===== config.mk =====
export PLATFORM = asap7
export DESIGN_NAME = counter_rr_sched
export DESIGN_NICKNAME = d
export VERILOG_FILES = /design/src/rtl/counter_sched_pkg.sv /design/src/rtl/rr_arb_ptr.sv /design/src/rtl/counter_rr_sched.sv
export SDC_FILE = /design/constraint.sdc
export NUM_CORES = 1
export LEC_CHECK = 0
export ABC_AREA = 1
export BUFFER_PORTS_ARGS = -buffer_cell BUFx2_ASAP7_75t_R
export CAP_MARGIN = 10
export CORE_UTILIZATION = 45
export CORNER = TC
export DETAILED_ROUTE_END_ITERATION = 12
export PLACE_DENSITY = 0.93
export SLEW_MARGIN = 5
export SYNTH_ARGS = -nofsm -noshare
export SYNTH_HDL_FRONTEND = slang
export SYNTH_SLANG_ARGS = --single-unit

===== constraint.sdc =====
# times in ps, capacitances in fF
create_clock -name clk_i -period 631 [get_ports clk_i]
set_input_delay 94.65 -clock clk_i [delete_from_list [all_inputs] [get_ports clk_i]]
set_output_delay 94.65 -clock clk_i [all_outputs]
set_load 3 [all_outputs]

===== src/rtl/counter_sched_pkg.sv =====
// counter_sched_pkg: shared types and helpers for the round-robin delay-unit scheduler
package counter_sched_pkg;
  localparam int cycles_width_lp = 16;
  localparam int width_lp = 32;
  typedef enum logic [1:0] {IDLE, ISSUE, WAIT, RESP} sched_state_e;
  typedef struct packed {
    logic [cycles_width_lp-1:0] cycles;
    logic [width_lp-1:0]        data;
  } sched_req_s;
  function automatic int wrap_inc(input int v, input int n);
    return (v + 1 >= n) ? 0 : v + 1;
  endfunction
endpackage


===== src/rtl/rr_arb_ptr.sv =====
// rr_arb_ptr: combinational round-robin pick starting at ptr_i, ascending with wrap
module rr_arb_ptr #(
  parameter int num_req_p = 4,
  localparam int lg_num_req_lp = $clog2(num_req_p)
) (
  input  logic [num_req_p-1:0]     req_i,
  input  logic [lg_num_req_lp-1:0] ptr_i,
  output logic [num_req_p-1:0]     grant_o,
  output logic [lg_num_req_lp-1:0] id_o,
  output logic                     v_o
);
  localparam int sw_lp = lg_num_req_lp + 1;
  logic [sw_lp-1:0] sum;
  // Scan from the farthest offset down so the closest valid requester to ptr_i wins last.
  always_comb begin
    id_o = '0;
    sum = '0;
    for (int k = num_req_p - 1; k >= 0; k--) begin
      sum = {1'b0, ptr_i} + sw_lp'(k);
      if (sum >= sw_lp'(num_req_p)) sum = sum - sw_lp'(num_req_p);
      if (req_i[sum[lg_num_req_lp-1:0]]) id_o = sum[lg_num_req_lp-1:0];
    end
  end
  assign v_o = |req_i;
  assign grant_o = v_o ? (num_req_p'(1) << id_o) : '0;
endmodule


===== src/rtl/counter_rr_sched.sv =====
// counter_rr_sched: shares one timed-delay unit among num_req_p requesters, one transaction at a time
module counter_rr_sched
  import counter_sched_pkg::*;
#(
  parameter int num_req_p = 4,
  parameter int cycles_width_p = cycles_width_lp,
  parameter int width_p = width_lp,
  localparam int lg_num_req_lp = $clog2(num_req_p)
) (
  input  logic                                clk_i,
  input  logic                                reset_i,
  input  logic [num_req_p-1:0]                req_v_i,
  input  logic [num_req_p*cycles_width_p-1:0] req_cycles_i,
  input  logic [num_req_p*width_p-1:0]        req_data_i,
  output logic [num_req_p-1:0]                req_yumi_o,
  output logic [num_req_p-1:0]                resp_v_o,
  output logic [width_p-1:0]                  resp_data_o,
  input  logic [num_req_p-1:0]                resp_ready_i,
  output logic                                res_v_o,
  output logic [cycles_width_p-1:0]           res_cycles_o,
  output logic [width_p-1:0]                  res_data_o,
  input  logic                                res_yumi_i,
  input  logic                                res_v_i,
  input  logic [width_p-1:0]                  res_data_i,
  output logic                                res_ready_o
);
  sched_state_e state_q, state_d;
  logic [lg_num_req_lp-1:0] rr_ptr_q, rr_ptr_d, grant_id_q, grant_id_d, arb_id;
  logic [width_p-1:0] buf_q, buf_d;
  logic [num_req_p-1:0] arb_grant, grant_oh;
  logic arb_v;
  logic [num_req_p-1:0][cycles_width_p-1:0] cyc_arr;
  logic [num_req_p-1:0][width_p-1:0] data_arr;
  logic [cycles_width_p-1:0] sel_cycles;
  assign cyc_arr = req_cycles_i;
  assign data_arr = req_data_i;
  rr_arb_ptr #(.num_req_p(num_req_p)) u_arb (
    .req_i  (req_v_i),
    .ptr_i  (rr_ptr_q),
    .grant_o(arb_grant),
    .id_o   (arb_id),
    .v_o    (arb_v)
  );
  assign grant_oh = num_req_p'(1) << grant_id_q;
  assign sel_cycles = cyc_arr[grant_id_q];
  // The delay unit needs at least one cycle, so a zero count is promoted.
  assign res_cycles_o = (|sel_cycles) ? sel_cycles : cycles_width_p'(1);
  assign res_data_o = data_arr[grant_id_q];
  assign res_v_o = state_q == ISSUE;
  assign res_ready_o = state_q == WAIT;
  assign req_yumi_o = (state_q == ISSUE && res_yumi_i && !reset_i) ? grant_oh : '0;
  assign resp_v_o = (state_q == RESP) ? grant_oh : '0;
  assign resp_data_o = buf_q;
  always_comb begin
    state_d = state_q;
    rr_ptr_d = rr_ptr_q;
    grant_id_d = grant_id_q;
    buf_d = buf_q;
    unique case (state_q)
      IDLE: if (arb_v) begin
        grant_id_d = arb_id;
        state_d = ISSUE;
      end
      ISSUE: if (res_yumi_i) state_d = WAIT;
      WAIT: if (res_v_i) begin
        buf_d = res_data_i;
        state_d = RESP;
      end
      RESP: if (resp_ready_i[grant_id_q]) begin
        rr_ptr_d = lg_num_req_lp'(wrap_inc(int'(grant_id_q), num_req_p));
        state_d = IDLE;
      end
      default: state_d = IDLE;
    endcase
  end
  always_ff @(posedge clk_i) begin
    if (reset_i) begin
      state_q <= IDLE;
      rr_ptr_q <= '0;
      grant_id_q <= '0;
      buf_q <= '0;
    end else begin
      state_q <= state_d;
      rr_ptr_q <= rr_ptr_d;
      grant_id_q <= grant_id_d;
      buf_q <= buf_d;
    end
  end
  for (genvar i = 0; i < num_req_p; i++) begin : g_hold
    a_req_hold: assert property (@(posedge clk_i) disable iff (reset_i)
      req_v_i[i] && !req_yumi_o[i] |=> req_v_i[i] && $stable(cyc_arr[i]) && $stable(data_arr[i]));
  end
  a_res_v_wait: assert property (@(posedge clk_i) disable iff (reset_i) res_v_i |-> state_q == WAIT);
  a_arb_onehot: assert property (@(posedge clk_i) disable iff (reset_i)
    $onehot0(arb_grant) && (arb_v == |arb_grant));
endmodule


# After elaboration in Yosys (flattened, before gate mapping)
# Cells that the tools add are included.
# totals
regBits	38
latchBits	0
mem_bits_rw	0
mem_bits_ro	0
in_bits	236
elab_cells	71
n_memories	0
# classes
n_addsub	8
multipliers	0
n_div	0
n_lt_le_gt_ge	10
n_eq_ne	7
shift	1
muxes	31
bitwise	0
reduce_logical	10
# op_table
operator	n
32-bit binary-select mux with 2-bit select	1
16-bit binary-select mux with 2-bit select	1
16-bit 2-to-1 mux	2
32-bit 2-to-1 mux	1
2-bit 2-to-1 mux	13
16-bit OR reduction	1
2-bit by 3-bit < comparator with 1-bit output, second input constant	5
3-bit greater-or-equal comparator, second input constant	4
1-bit binary-select mux with 2-bit select	5
4-bit 2-to-1 mux	2
2-bit case mux with 4 select lines	1
2-bit by 1-bit subtractor with 2-bit output, second input constant	4
2-bit by 1-bit adder with 3-bit output, second input constant	2
2-bit by 2-bit adder with 3-bit output, second input constant	2
2-bit AND reduction	3
1-bit 2-to-1 mux	5
2-bit equality test, second input constant	2
2-bit by 1-bit != test with 1-bit output, second input constant	2
2-bit != test, second input constant	2
4-bit AND reduction	1
4-bit OR reduction	1
1-bit by 2-bit << shifter with 4-bit output, first input constant	1
2-bit by 3-bit greater-or-equal comparator with 1-bit output, second input constant	1
2-bit by 1-bit equality test with 1-bit output, second input constant	1
3 further kinds	4

# Longest topological paths before layout
# Gate-level depths: netlist of the first run.
# logic_depth
word_depth	9
mapped_depth	10

# Cells and area by module
# A second synthesis of the first run with hierarchy kept.
# hier_totals
cells_unflattened	481
hier_area_um2	55.229
# modules_own_cells
mod	n_inst	cells_per_inst	area_per_inst_um2	seq_area_each_um2
counter_rr_sched	1	421	48.974	11.081
rr_arb_ptr	1	60	6.255	0.000

# Worst setup path before layout of the first run
# OpenSTA, ideal clock, no wires.
# synth_path
kind	flip-flop to output port
startpoint	reg grant_id_q[0]
endpoint	out res_cycles_o[0]
arrival_ps	242.1
required_ps	536.4
path_slack_ps	294.2
stages_incl_launch_ff	9
n_path_buf	1
path_cell_list	DFFHQNx1 -> BUFx6f -> NAND2x2 -> INVx4 -> AOI22x1 -> NAND2x2 -> NOR3x1 -> NAND2x1 -> OAI21x1
# synth_via
elab_chain_len	4
# synth_lines
element	line	text
start: declaration	counter_rr_sched.sv:28	logic [lg_num_req_lp-1:0] rr_ptr_q, rr_ptr_d, grant_id_q, grant_id_d, arb_id;
start signal: assignment	counter_rr_sched.sv:85	grant_id_q <= grant_id_d;
16-bit binary-select mux with 2-bit select *	counter_rr_sched.sv:45	assign sel_cycles = cyc_arr[grant_id_q];
16-bit 2-to-1 mux (implied by the code) *	counter_rr_sched.sv:45	
16-bit OR reduction	counter_rr_sched.sv:47	assign res_cycles_o = (|sel_cycles) ? sel_cycles : cycles_width_p'(1);
16-bit 2-to-1 mux *	counter_rr_sched.sv:47	
end: declaration	counter_rr_sched.sv:20	output logic [cycles_width_p-1:0] res_cycles_o,
# Mark *: on every way between the ends. The rest lies on a longest branch, timed or not. The select of a mux whose other input is x is not followed.

# Worst setup path after layout of the first run
# Ends and elaborated chain as after synthesis.

==> impl_metrics.json, run 1 <==
{
  "async_reset_ff_share_pct": 0,
  "relSlewSlack_pct": 23.7,
  "crit_chain": "INVx2 > NAND2x1 > OAI22x1 > NOR2x1 > NAND2x1 > NOR2x1 > NAND2x1 > OAI21x1 > BUFx2",
  "timing.critical_path.depth": 9,
  "synth_top_flop_cell": "DFFHQNx1_ASAP7_75t_R",
  "drt_drc_violations_left": 0,
  "cts_made_buffers": 5,
  "first_iter_violations": 184,
  "period_share_pct": 84.3,
  "setup-tns-final_ps": 0,
  "maxcap_violations": 0,
  "finalMaxSlewViolations": 0,
  "worstPathRequired_ps": 536,
  "min_delay_path_depth": 2,
  "cp_top_family": "simple AND/OR/NAND/NOR gates",
  "path_max_fanout": 12,
  "finalHoldWorstSlack_ps": 53.4,
  "clk_root_buffer_cell": "BUFx2_ASAP7_75t_R",
  "fin_area_um2": 73.6,
  "cts-resized-gates": 0,
  "post_layout_net_count": 982,
  "grt_remaining_overflow": 0,
  "first_pass_iters": 4,
  "cts_max_path_buffers": 2,
  "path_buf_inv": 2,
  "cts.hold.buffers_added": 0,
  "outcome": "finished, final reports clean",
  "crit_path_max_incr_delay_ps": 115,
  "fp.dieArea_um2": 156,
  "port_buffers": 325,
  "worst_hold_path_type": "in -> reg",
  "detail-route-antenna-nets": 0,
  "synth.top_cell.area_share_pct": 22.4,
  "finalSetupViolCount": 0,
  "main_area_contributors_after_synthesis": "DFFHQNx1_ASAP7_75t_R, AO221x1_ASAP7_75t_R, AO22x1_ASAP7_75t_R",
  "antenna_cells_inserted": 0,
  "die_h_um": 12.5,
  "holdCritStartpoint": "reset_i",
  "dp.cells": 815,
  "std_cell_rows": 38,
  "cts.reportedPaths.clkPinSlew_ps": 35,
  "setup_slack_ps": 99.2,
  "grt_pass1_wl_mm": 2.73,
  "core_area_um2": 107,
  "number_of_global_route_vias_before_repair": 5690,
  "timing.rr.end": "rr_ptr_q[1]",
  "dpl-instance-area_um2": 73.0,
  "ys_warn_count": 1,
  "numClockSinks": 38,
  "critPathKind": "reg -> out",
  "critPathCaptureType": "output pin",
  "fin_cells": 823,
  "synth.yosys.seq_area_share_pct": 22.4,
  "post-dp-hpwl_mm": 1.62,
  "pin_count": 326,
  "grt_start_max_net_pins": 39,
  "cp-start-kind": "flip-flop",
  "unrepaired_setup_endpoints_after_global_routing": "false",
  "synthesis.area_per_instance_um2": 0.111,
  "powerDensity_nw_per_um2": 3950,
  "drt-vias-per-instance": 6.94,
  "timing.fmax_ghz": 1.88,
  "cts-htree-levels": 2,
  "routedWlPerCell_um": 2.29,
  "postLayoutCoreUtil_pct": 68.9,
  "power.ir.vdd_worst_uv": 1650,
  "worst_r2r_startpoint": "grant_id_q[0]",
  "clock_tree_from_tritoncts": "done",
  "layout_min_cycle_time_ps": 532,
  "ff2ff_path_depth": 7,
  "totalWireLength_mm": 1.89,
  "net_count_synth": 679,
  "cp.arrival_ps": 437,
  "worst_pin_slew_ps": 244,
  "die_width_um": 12.5,
  "synth_cells": 443,
  "synth_largest_area_cell": "DFFHQNx1_ASAP7_75t_R",
  "place.gp.congestion": 0.600,
  "routed-via-count": 5708,
  "post_route_cells_drive_above_1_share_pct": 52.9,
  "finalClockSkew_ps": 3.73,
  "report.final.hold_viol_count": 0,
  "cpMostUsedCell": "NAND2x1_ASAP7_75t_R",
  "syn2layout_area_growth_pct": 49.1,
  "slowest_stage": "DFFHQNx1_ASAP7_75t_R",
  "gr-usage-all-layers_pct": 13.8,
  "synth.ff_latch_count": 38,
  "hold_end": "rr_ptr_q[1]",
  "synthesis.area_um2": 49.4,
  "power_leakage_nw": 62.5,
  "totalPowerFinal_uw": 291,
  "synth_cell_type_count": 31,
  "pre_cts_ws_ps": 166,
  "initial_core_util_pct": 46.2,
  "post_cts_setup_inserts": 0,
  "worstSkewPairLatency_ps": 52,
  "setup.reg_to_reg.worst_slack_ps": 282
}
[worst max path at each step]
| stage | startpoint | end | slack [ps] |
|---|---|---|---|
| finish | grant_id_q[0] | res_cycles_o[0] | 99 |
| global route | grant_id_q[0] | res_cycles_o[0] | 79 |
| CTS | grant_id_q[0] | res_cycles_o[0] | 100 |
| detailed placement | grant_id_q[0] | res_cycles_o[0] | 166 |
| global placement | grant_id_q[0] | res_cycles_o[0] | 176 |
| floorplan | grant_id_q[0] | res_cycles_o[0] | 294 |
[cell usage after synthesis (all sizes together), types with 3 or more instances]
library cell / count
OA211: 34
NAND2: 39
NOR2: 32
AOI21: 12
INV: 96
OAI22: 19
AO21: 6
AND2: 7
OR3: 32
AO221: 32
AO22: 33
BUF: 34
OA21: 3
AND4: 5
OAI21: 7
AOI22: 7
DFFHQN: 38
[state kept, by name, summed over array words and instances, names as in the netlist]
register	count
resp_data_o	32
grant_id_q	2
rr_ptr_q	2
state_q	2
[kinds of logic after synthesis]
logic type,synth area share [%]
simple gates,22.1
flops,22.4
xor+xnor,0.650
buf+inv,14.3
compound gates,40.5
[layer usage]
layer  GRT usage (%)  vias up  routed length, µm
M4              9.29      184                401
M2              27.6     2778                527
M7                 0        -                  0
M5              6.63        0                185
M6                 0        0                  0
M3              25.0      583                773
M1                 -     2163                  -
[power by group]
group	internal, mW	switching (mW)	leakage (nW)
Combinational	0.0748	0.0939	53.5
Clock	0.0123	0.0244	0.631
Sequential	0.0795	0.00594	8.42
Total	0.167	0.124	62.5
[area by class of cell]
type | instances | area (µm²)
tap | 76 | 2.22
multi-input combinational | 275 | 31.2
clock buffer | 6 | 0.481
clock inverter | 2 | 0.146
sequential | 38 | 11.1
timing repair buffer | 330 | 24.1
fill | 518 | 33.3
inverter | 96 | 4.33
[worst reg2reg max path, stage by stage, from the launching register on]
cell and delay (ps):
DFFHQNx1_ASAP7_75t_R 115, INVx2_ASAP7_75t_R 53, NOR2x1_ASAP7_75t_R 19, BUFx3_ASAP7_75t_R 45, AOI22x1_ASAP7_75t_R 23, AO21x1_ASAP7_75t_R 41, AO21x1_ASAP7_75t_R 30, AOI21x1_ASAP7_75t_R 12
[cell usage in the layout, fill, tap and decap left out]
cell type,count
AOI22x1_ASAP7_75t_R,7
NOR3x1_ASAP7_75t_R,1
DFFHQNx1_ASAP7_75t_R,38
AND3x1_ASAP7_75t_R,1
OR3x1_ASAP7_75t_R,32
AO221x1_ASAP7_75t_R,32
AND2x2_ASAP7_75t_R,7
NOR2x1_ASAP7_75t_R,32
BUFx2_ASAP7_75t_R,330
OAI22x1_ASAP7_75t_R,19
BUFx4f_ASAP7_75t_R,1
INVx1_ASAP7_75t_R,92
INVx3_ASAP7_75t_R,2
OR2x2_ASAP7_75t_R,1
XOR2x2_ASAP7_75t_R,1
INVx2_ASAP7_75t_R,2
AOI21x1_ASAP7_75t_R,12
OA211x2_ASAP7_75t_R,34
AND4x1_ASAP7_75t_R,5
AO21x1_ASAP7_75t_R,6
OA21x2_ASAP7_75t_R,3
NAND2x1_ASAP7_75t_R,33
INVx4_ASAP7_75t_R,1
BUFx3_ASAP7_75t_R,5
AO22x1_ASAP7_75t_R,33
OAI21x1_ASAP7_75t_R,7
INVx5_ASAP7_75t_R,1
AOI221x1_ASAP7_75t_R,1
NAND2x2_ASAP7_75t_R,6
OR4x1_ASAP7_75t_R,1
XNOR2x2_ASAP7_75t_R,1
(Power assumes the default switching activity.)
==> run 2: changes to the inputs <==
--- a/config.mk
+++ b/config.mk
@@ -8,10 +8,10 @@
 export ABC_AREA = 1
 export BUFFER_PORTS_ARGS = -buffer_cell BUFx2_ASAP7_75t_R
 export CAP_MARGIN = 10
-export CORE_UTILIZATION = 45
+export CORE_UTILIZATION = 41
 export CORNER = TC
 export DETAILED_ROUTE_END_ITERATION = 12
-export PLACE_DENSITY = 0.93
+export PLACE_DENSITY = 0.86
 export SLEW_MARGIN = 5
 export SYNTH_ARGS = -nofsm -noshare
 export SYNTH_HDL_FRONTEND = slang
==> constraint.sdc (replaced) <==
# times in ps, capacitances in fF
create_clock -name clk_i -period 527 [get_ports clk_i]
set_input_delay 79.05 -clock clk_i [delete_from_list [all_inputs] [get_ports clk_i]]
set_output_delay 79.05 -clock clk_i [all_outputs]
set_load 3 [all_outputs]
==> impl_metrics.json, run 2 (synthesis results as in run 1) <==
{
  "setup.reg_to_reg.worst_slack_ps": 204,
  "grt_remaining_overflow": 0,
  "worst_hold_path_type": "in -> reg",
  "m3_wirelength_um": 742,
  "grt_start_max_net_pins": 39,
  "number_of_global_route_vias_before_repair": 5665,
  "m4_wirelength_um": 393,
  "cts.reportedPaths.clkPinSlew_ps": 22,
  "first_iter_violations": 181,
  "period_share_pct": 88.5,
  "post_layout_net_count": 984,
  "die_h_um": 13.0,
  "power.ir.vdd_worst_uv": 2990,
  "routed-via-count": 5668,
  "post_route_cells_drive_above_1_share_pct": 53.0,
  "port_buffers": 325,
  "initial_core_util_pct": 41.9,
  "cp.arrival_ps": 387,
  "maxcap_violations": 0,
  "gr-usage-all-layers_pct": 12.5,
  "unrepaired_setup_endpoints_after_global_routing": "false",
  "cts-htree-levels": 2,
  "critPathKind": "reg -> out",
  "power_leakage_nw": 63.2,
  "die_width_um": 13.0,
  "finalSetupViolCount": 0,
  "crit_chain": "NOR2x1 > BUFx3 > AO22x1 > AOI221x1 > OAI21x1 > BUFx2",
  "crit_path_max_incr_delay_ps": 92,
  "powerDensity_nw_per_um2": 4870,
  "setup-tns-final_ps": 0,
  "syn2layout_area_growth_pct": 50.3,
  "worstSkewPairLatency_ps": 54,
  "cp_top_family": "flip-flops",
  "layout.cells.most_common_list": "BUFx2_ASAP7_75t_R, INVx1_ASAP7_75t_R, DFFHQNx1_ASAP7_75t_R, OA211x2_ASAP7_75t_R",
  "detail-route-antenna-nets": 0,
  "drt-vias-per-instance": 6.84,
  "critPathCaptureType": "output pin",
  "cts.hold.buffers_added": 0,
  "finalClockSkew_ps": 2.91,
  "cts_made_buffers": 5,
  "finalMaxSlewViolations": 0,
  "drt_drc_violations_left": 0,
  "place.gp.congestion": 0.622,
  "cts-resized-gates": 0,
  "relSlewSlack_pct": 37.5,
  "dp.cells": 821,
  "cp-start-kind": "flip-flop",
  "path_buf_inv": 2,
  "core_area_um2": 118,
  "numClockSinks": 38,
  "first_pass_iters": 4,
  "slowest_stage": "DFFHQNx1_ASAP7_75t_R",
  "fp.dieArea_um2": 168,
  "worstPathRequired_ps": 448,
  "post_cts_setup_inserts": 0,
  "report.final.hold_viol_count": 0,
  "outcome": "finished, final reports clean",
  "number_of_flip_flops_in_the_largest_register": 32,
  "clock_tree_from_tritoncts": "done",
  "fillCellCount": 632,
  "antenna_cells_inserted": 0,
  "timing.fmax_ghz": 2.14,
  "mostFrequentLayoutCell": "BUFx2_ASAP7_75t_R",
  "fin_cells": 829,
  "worst_pin_slew_ps": 200,
  "std_cell_rows": 40,
  "cts_max_path_buffers": 2,
  "pin_count": 326,
  "grt_pass1_wl_mm": 2.72,
  "clk_root_buffer_cell": "BUFx4_ASAP7_75t_R",
  "totalWireLength_mm": 1.87,
  "routedWlPerCell_um": 2.26,
  "path_max_fanout": 22,
  "routedLengthm2_um": 547,
  "layout_min_cycle_time_ps": 466,
  "post-dp-hpwl_mm": 1.62
}
-- run 2: worst paths after layout --
kind	cells past startpoint	from	endpoint
worst max-delay path	6	grant_id_q[1]	res_cycles_o[0]
worst min-delay path	2	reset_i	rr_ptr_q[1]
worst max register to register	3	state_q[1]	resp_data_o[29]
worst min register to register	2	resp_data_o[16]	resp_data_o[16]
-- run 2: per-stage QoR --
stage	util, %	setup WS, ps	hold slack, ps	total power, mW	area (µm²)
CTS	63.0	56.1	38.9	0.362	74.2
finish	63.0	60.8	40.1	0.362	74.2
detailed placement	62.2	119	75.4	0.307	73.3
global route	63.0	38.5	37.6	0.374	74.2
floorplan	-	206	73.8	0.236	49.4
global placement	62.2	124	75.4	0.306	73.3
-- run 2: power by group --
group,switching [mW],internal (mW),leakage [nW]
registers,0.00445,0.0954,8.42
clock network,0.0270,0.0304,1.11
logic,0.114,0.0901,53.7
total,0.146,0.216,63.2
-- run 2: layer usage --
| layer | share of wire, % | track usage, % |
|---|---|---|
| M5 | 10 | 5.98 |
| M2 | 29 | 25.5 |
| M3 | 40 | 22.0 |
| M4 | 21 | 8.97 |
| M7 | 0 | 0 |
| M6 | 0 | 0 |
-- run 2: cell type report --
| cell class | instances | area (µm²) | share of cell area [%] |
|---|---|---|---|
| multi-input cells | 275 | 31.2 | 42.1 |
| well taps | 80 | 2.33 | 3.14 |
| repair buffers | 332 | 24.3 | 32.8 |
| clock buffers | 8 | 0.904 | 1.22 |
| inverters | 96 | 4.33 | 5.84 |
| flip-flops and latches | 38 | 11.1 | 14.9 |
==> run 3: changes to the inputs <==
==> constraint.sdc (replaced) <==
# times in ps, capacitances in fF
create_clock -name clk_i -period 527 [get_ports clk_i]
set_input_delay 79.05 -clock clk_i [delete_from_list [all_inputs] [get_ports clk_i]]
set_output_delay 79.05 -clock clk_i [all_outputs]
set_load 0.5 [all_outputs]
==> impl_metrics.json, run 3 (synthesis results as in run 1) <==
{
  "outcome": "finished, final reports clean",
  "grt_pass1_wl_mm": 2.72,
  "mostFrequentLayoutCell": "BUFx2_ASAP7_75t_R",
  "gr-usage-all-layers_pct": 12.6,
  "fp.dieArea_um2": 168,
  "drt_drc_violations_left": 0,
  "post_layout_net_count": 984,
  "setup.reg_to_reg.worst_slack_ps": 170,
  "cp.arrival_ps": 386,
  "maxcap_violations": 0,
  "holdCritStartpoint": "reset_i",
  "first_pass_iters": 4,
  "first_iter_violations": 95,
  "core_area_um2": 118,
  "power_switching_uw": 117,
  "worstPathRequired_ps": 448,
  "finalMaxSlewViolations": 0,
  "numClockSinks": 38,
  "drt-vias-per-instance": 6.75,
  "power.ir.vdd_worst_uv": 2030,
  "setup_slack_ps": 62.0,
  "totalWireLength_mm": 1.87,
  "fraction_of_power_consumed_by_the_clock_network_pct": 15.1,
  "post_route_cells_drive_above_1_share_pct": 53.0,
  "antenna_cells_inserted": 0,
  "crit_chain": "NOR2x1 > NAND2x1 > OAI21x1 > NOR2x1 > NAND2x1 > NOR2x1 > NAND2x1 > OAI21x1 > BUFx2",
  "global_route.usage.m2_pct": 26.0,
  "sequentialPowerShare_pct": 30.9,
  "totalPowerFinal_uw": 323,
  "fillCellCount": 625,
  "cts-htree-levels": 2,
  "place.gp.congestion": 0.644,
  "cts.hold.buffers_added": 0,
  "unrepaired_setup_endpoints_after_global_routing": "false",
  "finalSetupViolCount": 0,
  "critPathKind": "reg -> out",
  "power_leakage_nw": 62.9,
  "port_buffers": 325,
  "cts_made_buffers": 5,
  "std_cell_rows": 40,
  "worst_hold_path_type": "in -> reg",
  "ff2ff_path_depth": 6,
  "cts_max_path_buffers": 2,
  "grt.m3_usage_pct": 22.1,
  "timing.rr.end": "rr_ptr_q[1]",
  "pin_count": 326,
  "number_of_flip_flops_in_the_largest_register": 32,
  "detail-route-antenna-nets": 0,
  "combinational_share_of_power_pct": 54.0,
  "clk_root_buffer_cell": "BUFx4_ASAP7_75t_R",
  "syn2layout_area_growth_pct": 49.9,
  "grt_util_m4_pct": 8.57,
  "dpl-instance-area_um2": 73.3,
  "cts.reportedPaths.clkPinSlew_ps": 22,
  "critPathCaptureType": "output pin",
  "layout.cells.most_common_list": "BUFx2_ASAP7_75t_R, INVx1_ASAP7_75t_R, DFFHQNx1_ASAP7_75t_R, OA211x2_ASAP7_75t_R",
  "internal_power_uw": 206,
  "finalClockSkew_ps": 2.67,
  "grt_remaining_overflow": 0,
  "worstSkewPairLatency_ps": 54,
  "timing.fmax_ghz": 2.15,
  "powerDensity_nw_per_um2": 4370,
  "pre_cts_ws_ps": 122,
  "min_delay_path_depth": 2,
  "worst_pin_slew_ps": 208,
  "period_share_pct": 88.2,
  "hold_end": "rr_ptr_q[1]",
  "post-dp-hpwl_mm": 1.62,
  "path_max_fanout": 26,
  "setup-tns-final_ps": 0,
  "die_width_um": 13.0,
  "crit_path_max_incr_delay_ps": 92,
  "post_cts_setup_inserts": 0,
  "clock_tree_from_tritoncts": "done",
  "initial_core_util_pct": 41.9,
  "swShare_pct": 36.2,
  "number_of_global_route_vias_before_repair": 5610,
  "grt_start_max_net_pins": 39,
  "routed-via-count": 5594,
  "die_h_um": 13.0,
  "routedWlPerCell_um": 2.26,
  "report.final.hold_viol_count": 0,
  "cts-resized-gates": 0,
  "cp-start-kind": "flip-flop",
  "worst_r2r_startpoint": "grant_id_q[1]",
  "layout_min_cycle_time_ps": 465,
  "relSlewSlack_pct": 35.1,
  "grt-busiest-layer": "M2",
  "slowest_stage": "DFFHQNx1_ASAP7_75t_R",
  "fin_area_um2": 74.0,
  "postLayoutCoreUtil_pct": 62.8
}
==> run 3: layout make-up <==
type	instances	area, µm²	area share [%]
multi-input combinational	275	31.2	42.2
timing repair buffer	332	24.3	32.8
sequential	38	11.1	15.0
inverter	96	4.33	5.85
tap	80	2.33	3.15
clock buffer	7	0.656	0.886
clock inverter	1	0.0729	0.0985
==> run 3: how the worst max path moves through the flow <==
stage / startpoint / endpoint / slack [ps] / cells after the start
floorplan: grant_id_q[0] / res_data_o[21] / 218 / 6
global placement: grant_id_q[1] / res_cycles_o[0] / 130 / 9
detailed placement: grant_id_q[1] / res_cycles_o[0] / 122 / 9
CTS: grant_id_q[1] / res_cycles_o[0] / 59 / 9
global route: grant_id_q[1] / res_cycles_o[0] / 44 / 9
finish: grant_id_q[1] / res_cycles_o[0] / 62 / 9
==> run 3: routing by layer <==
| metal | routed length [µm] | vias to the layer above |
|---|---|---|
| M7 | 0 | - |
| M3 | 747 | 539 |
| M6 | 0 | 0 |
| M5 | 190 | 0 |
| M1 | - | 2167 |
| M2 | 563 | 2696 |
| M4 | 369 | 192 |
==> run 3: stage by stage <==
step	hold WS [ps]	cells
after floorplan	73.8	443
after global placement	75.4	821
after detailed placement	75.4	821
after CTS	39.1	829
after global routing	39.4	829
final	39.2	829
==> run 3: power groups by stage <==
stage / logic, mW / clock network, mW / registers [mW]
finish: 0.175 / 0.0487 / 0.0999
global route: 0.184 / 0.0517 / 0.100
global placement: 0.172 / 0 / 0.104
floorplan: 0.105 / 0 / 0.101
detailed placement: 0.174 / 0 / 0.104
CTS: 0.175 / 0.0492 / 0.0999
==> run 3: worst max-delay path: cells and delay by family (launching register included) <==
kind,cells,cell delay [ps]
flip-flops,1,92
AND/OR/NAND/NOR,6,185
AO/OA/AOI/OAI,2,31
buffers and inverters,1,20
